--- config.mk ---
export PLATFORM = ihp-sg13g2
export DESIGN_NAME = lsu_ctrl
export DESIGN_NICKNAME = d
export VERILOG_FILES = /design/src/rtl/lsu_ctrl.sv
export SDC_FILE = /design/constraint.sdc
export NUM_CORES = 1
export LEC_CHECK = 0
export ABC_AREA = 0
export BUFFER_PORTS_ARGS = -buffer_cell sg13g2_buf_4
export CAP_MARGIN = 0
export CORE_MARGIN = 30
export CORE_UTILIZATION = 53
export CTS_BUF_LIST = sg13g2_buf_4
export DETAILED_ROUTE_END_ITERATION = 6
export PLACE_DENSITY = 0.95
export SYNTH_ARGS = -nofsm -noshare
export SYNTH_HDL_FRONTEND = slang
export SYNTH_SLANG_ARGS = --single-unit
--- constraint.sdc ---
create_clock -name clk -period 1.9 [get_ports clk]
set_input_delay 0.475 -clock clk [delete_from_list [all_inputs] [get_ports clk]]
set_output_delay 0.475 -clock clk [all_outputs]
set_load 0.05 [all_outputs]
--- src/rtl/lsu_ctrl.sv ---
// Memory-stage load/store controller: one byte/half/word access per Start against a req/ready + rvalid word memory.
// Optional define MISALIGN_TRAP_EN faults misaligned H/W accesses instead of silently aligning them down.
module lsu_ctrl #(
    parameter int TIMEOUT = 255,
    parameter int TW      = 8
) (
    input  logic        clk,
    input  logic        rst_n,
    input  logic        i_Start,
    input  logic        i_MemWrite,
    input  logic [2:0]  i_Funct3,
    input  logic [31:0] i_ALUResult,
    input  logic [31:0] i_WriteData,
    output logic [31:0] o_ReadData,
    output logic        o_Done,
    output logic        o_AccessFault,
    output logic        o_Stall,
    output logic        o_MemReq,
    output logic        o_MemWe,
    output logic [31:0] o_MemAddr,
    output logic [3:0]  o_MemWStrb,
    output logic [31:0] o_MemWData,
    input  logic        i_MemReady,
    input  logic        i_MemRValid,
    input  logic [31:0] i_MemRData
);

    typedef enum logic [1:0] {
        ST_IDLE,
        ST_REQ,
        ST_WAIT_RD,
        ST_DONE
    } state_t;

    state_t          r_state;
    logic [2:0]      r_funct3;
    logic [1:0]      r_lane;
    logic [TW-1:0]   r_cnt;

    logic [1:0]      w_a;
    logic            w_unsupported;
    logic            w_storeUnsigned;
    logic            w_misalign;
    logic            w_fault;
    logic [3:0]      w_strbRaw;
    logic [3:0]      w_strb;
    logic [31:0]     w_wdata;
    logic [7:0]      w_byte;
    logic [15:0]     w_half;
    logic [31:0]     w_loadExt;
    logic            w_expire;

    assign w_a             = i_ALUResult[1:0];
    assign w_unsupported   = (i_Funct3 == 3'b011) || (i_Funct3 == 3'b110) || (i_Funct3 == 3'b111);
    assign w_storeUnsigned = i_MemWrite && i_Funct3[2];

`ifdef MISALIGN_TRAP_EN
    assign w_misalign = ((i_Funct3[1:0] == 2'b01) && w_a[0]) ||
                        ((i_Funct3[1:0] == 2'b10) && (w_a != 2'b00));
`else
    assign w_misalign = 1'b0;
`endif

    assign w_fault  = w_unsupported || w_storeUnsigned || w_misalign;
    assign w_expire = (r_cnt == TW'(TIMEOUT - 1));

    // Store lanes: narrow data is replicated so any strobe picks the right byte.
    always_comb begin
        w_strbRaw = 4'b0000;
        w_wdata   = i_WriteData;
        case (i_Funct3[1:0])
            2'b00: begin
                w_strbRaw = 4'b0001 << w_a;
                w_wdata   = {4{i_WriteData[7:0]}};
            end
            2'b01: begin
                w_strbRaw = w_a[1] ? 4'b1100 : 4'b0011;
                w_wdata   = {2{i_WriteData[15:0]}};
            end
            2'b10:   w_strbRaw = 4'b1111;
            default: w_strbRaw = 4'b0000;
        endcase
    end

    assign w_strb = i_MemWrite ? w_strbRaw : 4'b0000;

    always_comb begin
        w_byte = i_MemRData[7:0];
        case (r_lane)
            2'b00: w_byte = i_MemRData[7:0];
            2'b01: w_byte = i_MemRData[15:8];
            2'b10: w_byte = i_MemRData[23:16];
            2'b11: w_byte = i_MemRData[31:24];
            default: w_byte = i_MemRData[7:0];
        endcase
        w_half = r_lane[1] ? i_MemRData[31:16] : i_MemRData[15:0];
        case (r_funct3)
            3'b000:  w_loadExt = {{24{w_byte[7]}}, w_byte};
            3'b001:  w_loadExt = {{16{w_half[15]}}, w_half};
            3'b100:  w_loadExt = {24'h0, w_byte};
            3'b101:  w_loadExt = {16'h0, w_half};
            default: w_loadExt = i_MemRData;
        endcase
    end

    assign o_Stall = rst_n && (((r_state == ST_IDLE) && i_Start) ||
                               (r_state == ST_REQ) || (r_state == ST_WAIT_RD));

    // Control FSM; every memory-side output is registered and held through REQ.
    always_ff @(posedge clk or negedge rst_n) begin
        if (!rst_n) begin
            r_state       <= ST_IDLE;
            r_funct3      <= 3'b000;
            r_lane        <= 2'b00;
            r_cnt         <= '0;
            o_ReadData    <= 32'h0;
            o_Done        <= 1'b0;
            o_AccessFault <= 1'b0;
            o_MemReq      <= 1'b0;
            o_MemWe       <= 1'b0;
            o_MemAddr     <= 32'h0;
            o_MemWStrb    <= 4'b0000;
            o_MemWData    <= 32'h0;
        end else begin
            case (r_state)
                ST_IDLE: begin
                    if (i_Start) begin
                        r_funct3 <= i_Funct3;
                        r_lane   <= w_a;
                        if (w_fault) begin
                            r_state       <= ST_DONE;
                            o_Done        <= 1'b1;
                            o_AccessFault <= 1'b1;
                        end else begin
                            r_state    <= ST_REQ;
                            r_cnt      <= '0;
                            o_MemReq   <= 1'b1;
                            o_MemWe    <= i_MemWrite;
                            o_MemAddr  <= {i_ALUResult[31:2], 2'b00};
                            o_MemWStrb <= w_strb;
                            o_MemWData <= w_wdata;
                        end
                    end
                end
                ST_REQ: begin
                    if (i_MemReady) begin
                        o_MemReq   <= 1'b0;
                        o_MemWe    <= 1'b0;
                        o_MemWStrb <= 4'b0000;
                        r_cnt      <= r_cnt + TW'(1);
                        if (o_MemWe) begin
                            r_state <= ST_DONE;
                            o_Done  <= 1'b1;
                        end else begin
                            r_state <= ST_WAIT_RD;
                        end
                    end else if (w_expire) begin
                        r_state       <= ST_DONE;
                        o_Done        <= 1'b1;
                        o_AccessFault <= 1'b1;
                        o_ReadData    <= 32'h0;
                        o_MemReq      <= 1'b0;
                        o_MemWe       <= 1'b0;
                        o_MemWStrb    <= 4'b0000;
                    end else begin
                        r_cnt <= r_cnt + TW'(1);
                    end
                end
                ST_WAIT_RD: begin
                    if (i_MemRValid) begin
                        r_state    <= ST_DONE;
                        o_Done     <= 1'b1;
                        o_ReadData <= w_loadExt;
                    end else if (w_expire) begin
                        r_state       <= ST_DONE;
                        o_Done        <= 1'b1;
                        o_AccessFault <= 1'b1;
                        o_ReadData    <= 32'h0;
                    end else begin
                        r_cnt <= r_cnt + TW'(1);
                    end
                end
                ST_DONE: begin
                    r_state       <= ST_IDLE;
                    o_Done        <= 1'b0;
                    o_AccessFault <= 1'b0;
                end
                default: r_state <= ST_IDLE;
            endcase
        end
    end

endmodule
==> results_dict.tcl <==
set metrics [dict create \
    status "complete, but fails checks" \
    violations "fanout limit" \
    wl_per_cell_um 34.0 \
    end_kind "primary output" \
    area_growth_pct 37.5 \
    fin_cells 881 \
    seq_area_frac_synth_pct 55.3 \
    synth-seq-cells 117 \
    htreeDepth 5 \
    vias_per_cell 6.36 \
    cts_sinks 117 \
    cap_violations 0 \
    relSlewSlack_pct 84.1 \
    top_usage_layer "Metal2" \
    clk_path_buf_depth 3 \
    use_metal4_pct 0.600 \
    setup_tns_ns 0 \
    start_kind "flop" \
    fin_skew_ns 0.0110 \
    hold_viol_final 0 \
    drv_fanout 1 \
    io_pins 210 \
    multiInputGateArea_um2 4150 \
    post_cts_resized 0 \
    drc_errors 0 \
    path_cells "buf_1 > inv_1 > o21ai_1 > a21oi_1 > buf_4" \
    drtIter0Drc 515 \
    critPathArrivalTime_ns 1.26 \
    cts_tree "built" \
    post-route-period-util_pct 91.4 \
    grt_usage_pct 9.73 \
    power_density_nw_per_um2 845 \
    clkTransAtPathRegs_ns 0.04 \
    place_inst 821 \
    n_fill_cell 747 \
    cts_hold_buf 0 \
    rows 36 \
    regArea_um2 5730 \
    cell_internal_pwr_uw 7670 \
    vias 5599 \
    timing.rr.end "o_ReadData[10]$_DFFE_PN0P_" \
    core_area_um2 18900 \
    crit_required_ns 1.42 \
    r2r_slack_ns 0.29 \
    grt_pass1_wl_um 43100 \
    tap_cells 0 \
    p_sw_uw 4380 \
    final-setup-viol-count 0 \
    drive_above_1_share_pct 30.0 \
    path_buf_inv 3 \
    leakage_uw 0.428 \
    avgSynthCellArea_um2 17.6 \
    routed_wl_um 29900 \
    tightest_slew_ns 0.400 \
    comb_power_share_pct 41.7 \
    diodes 0 \
    p_clk_share_pct 13.7 \
    dieHeight_um 200 \
    critPathLaunch "r_state[1]$_DFFE_PN0P_" \
    cp_slowest_cell "dfrbpq_1" \
    start_util_pct 54.7 \
    gr-total-overflow 0 \
    reg2reg_from "r_cnt[3]$_DFFE_PN0P_" \
    dieArea_um2 40000 \
    fmax_mhz 576 \
    crit_path_end "o_Stall" \
    clk-insertion-delay-late_ns 0.37 \
    hpwl_um 24600 \
    grt_max_degree 17 \
    antenna_found_initial 0 \
    gp_congestion 0.620 \
    seqPwrFrac_pct 44.6 \
    hp-class "flop to flop" \
    cp_top_family "buffers and inverters" \
    yosysUniqueCellTypes 30 \
    ir_drop_mv 13.5 \
    synthCells 588 \
    cts_inserted_buffers 49 \
    yosys_warnings 1 \
    grtUsagemetal3_pct 15.7 \
    final_antenna_net_count 0 \
    firstDrtPassIters 4 \
    cp_max_fo 8 \
    slew_violations 0 \
    critPathMaxStageDelay_ns 0.18 \
    port-buffer-count 207 \
    min_period_ns 1.74 \
    synthesis.area_um2 10400 \
    die_w_um 200 \
    r2r_cells 7 \
    grt_setup_unrepaired "false" \
    path_class "flop to primary output" \
    gr-usage-metal2_pct 23.5 \
    fin_nets 977 \
    post-cts-setup-buffers 0 \
    switching_share_pct 36.3 \
    root_buffer "buf_4" \
    path_depth 5 \
    grt_pass1_vias 5635 \
]
==> area by class of cell <==
type | instances | share of cell area (%)
clock inverter | 11 | 0.420
tie | 2 | 0.102
multi-input combinational | 414 | 29.1
sequential | 117 | 40.2
timing repair buffer | 275 | 24.7
clock buffer | 49 | 4.99
inverter | 13 | 0.496
==> state kept, by name, summed over array words and instances (netlist names), 2 cells and up <==
signal      flops
o_MemAddr      30
o_MemWData     32
o_MemWStrb      4
o_ReadData     32
r_cnt           8
r_funct3        3
r_lane          2
r_state         2
==> metal layers <==
| layer | wire, µm | vias up |
|---|---|---|
| Metal5 | 81 | - |
| Metal4 | 1560 | 7 |
| Metal2 | 14800 | 2614 |
| Metal1 | - | 2709 |
| Metal3 | 13500 | 269 |
==> how the worst min path moves through the flow <==
stage	from	to	depth (start not counted)
floorplan	r_cnt[7]$_DFFE_PN0P_	r_cnt[7]$_DFFE_PN0P_	2
global placement	o_ReadData[10]$_DFFE_PN0P_	o_ReadData[10]$_DFFE_PN0P_	2
detailed placement	o_ReadData[28]$_DFFE_PN0P_	o_ReadData[28]$_DFFE_PN0P_	2
CTS	i_ALUResult[10]	o_MemAddr[10]$_DFFE_PN0P_	2
global route	i_ALUResult[17]	o_MemAddr[17]$_DFFE_PN0P_	2
finish	o_ReadData[25]$_DFFE_PN0P_	o_ReadData[25]$_DFFE_PN0P_	2
==> worst reg2reg max path, stage delays in order (launching register included) <==
cell and delay [ns]:
dfrbpq_1 0.24, nand4_1 0.25, nor4_2 0.35, a21oi_2 0.13, buf_1 0.18, buf_1 0.17, nand2_1 0.08, o21ai_1 0.07
==> synthesized netlist by cell type <==
library cell	count	share of area [%]
dfrbpq_1	117	55
a21oi_1	85	7.4
o21ai_1	77	6.7
nand2_1	72	5.0
mux2_1	46	8.0
nor2_1	45	3.1
buf_1	24	1.7
nor2b_1	18	1.6
a21o_1	14	1.7
inv_1	13	0.68
buf_2	12	1.0
and2_1	10	0.87
nor3_1	10	0.87
a221oi_1	8	1.1
nand3_1	6	0.52
nand2b_1	5	0.44
buf_4	4	0.56
xor2_1	4	0.56
buf_8	3	0.68
a22oi_1	2	0.21
and4_1	2	0.28
nor4_2	2	0.42
or4_1	2	0.28
a21oi_2	1	0.14
and3_1	1	0.12
nand3b_1	1	0.12
nand4_1	1	0.10
or2_1	1	0.087
tielo	1	0.070
xnor2_1	1	0.14
==> cell usage in the layout (no fill, tap or decap) <==
cell type  instances
mux2_1            46
xnor2_1            1
nand2_1           72
inv_1             24
nor2b_1           18
buf_1             63
a21o_1            14
nand2b_1           5
tielo              2
nand3b_1           1
a21oi_1           85
or2_1              1
o21ai_1           77
nor3_1            10
or4_1              2
and4_1             2
xor2_1             4
buf_4            258
dfrbpq_1         117
a21oi_2            1
nor4_2             2
nand4_1            1
a221oi_1           8
and2_1            10
a22oi_1            2
nor2_1            45
and3_1             1
nand3_1            6
buf_2              3
==> power groups by stage <==
stage | clock (µW) | sequential (µW) | combinational, µW
2_1_floorplan | 0 | 6810 | 1530
5_1_grt | 1790 | 5460 | 5290
3_3_place_gp | 0 | 5350 | 4860
3_5_place_dp | 0 | 5390 | 5010
6_report | 1650 | 5370 | 5020
4_1_cts | 1660 | 5380 | 5030
==> metrics by stage <==
step | worst slack, ns | util, % | hold slack (ns) | total power [µW] | cell area, µm²
floorplan | 0.413 | - | 0.309 | 8340 | 10400
global placement | 0.261 | 71.2 | 0.275 | 10200 | 13500
detailed placement | 0.192 | 71.2 | 0.282 | 10400 | 13500
CTS | 0.172 | 75.2 | 0.279 | 12100 | 14300
global route | 0.0589 | 75.2 | 0.257 | 12500 | 14300
finish | 0.163 | 75.2 | 0.292 | 12000 | 14300
==> cells by family (layout without fill, tap and decap cells) <==
| family | Yosys count | after routing | synth area share (%) |
|---|---|---|---|
| buf+inv | 56 | 348 | 4.65 |
| compound gates | 187 | 187 | 17.4 |
| xor+xnor | 5 | 5 | 0.700 |
| mux | 46 | 46 | 8.05 |
| other cells | 1 | 2 | 0.0700 |
| flops | 117 | 117 | 55.3 |
| simple gates | 176 | 176 | 13.9 |
Power figures use the tool's default switching activity.
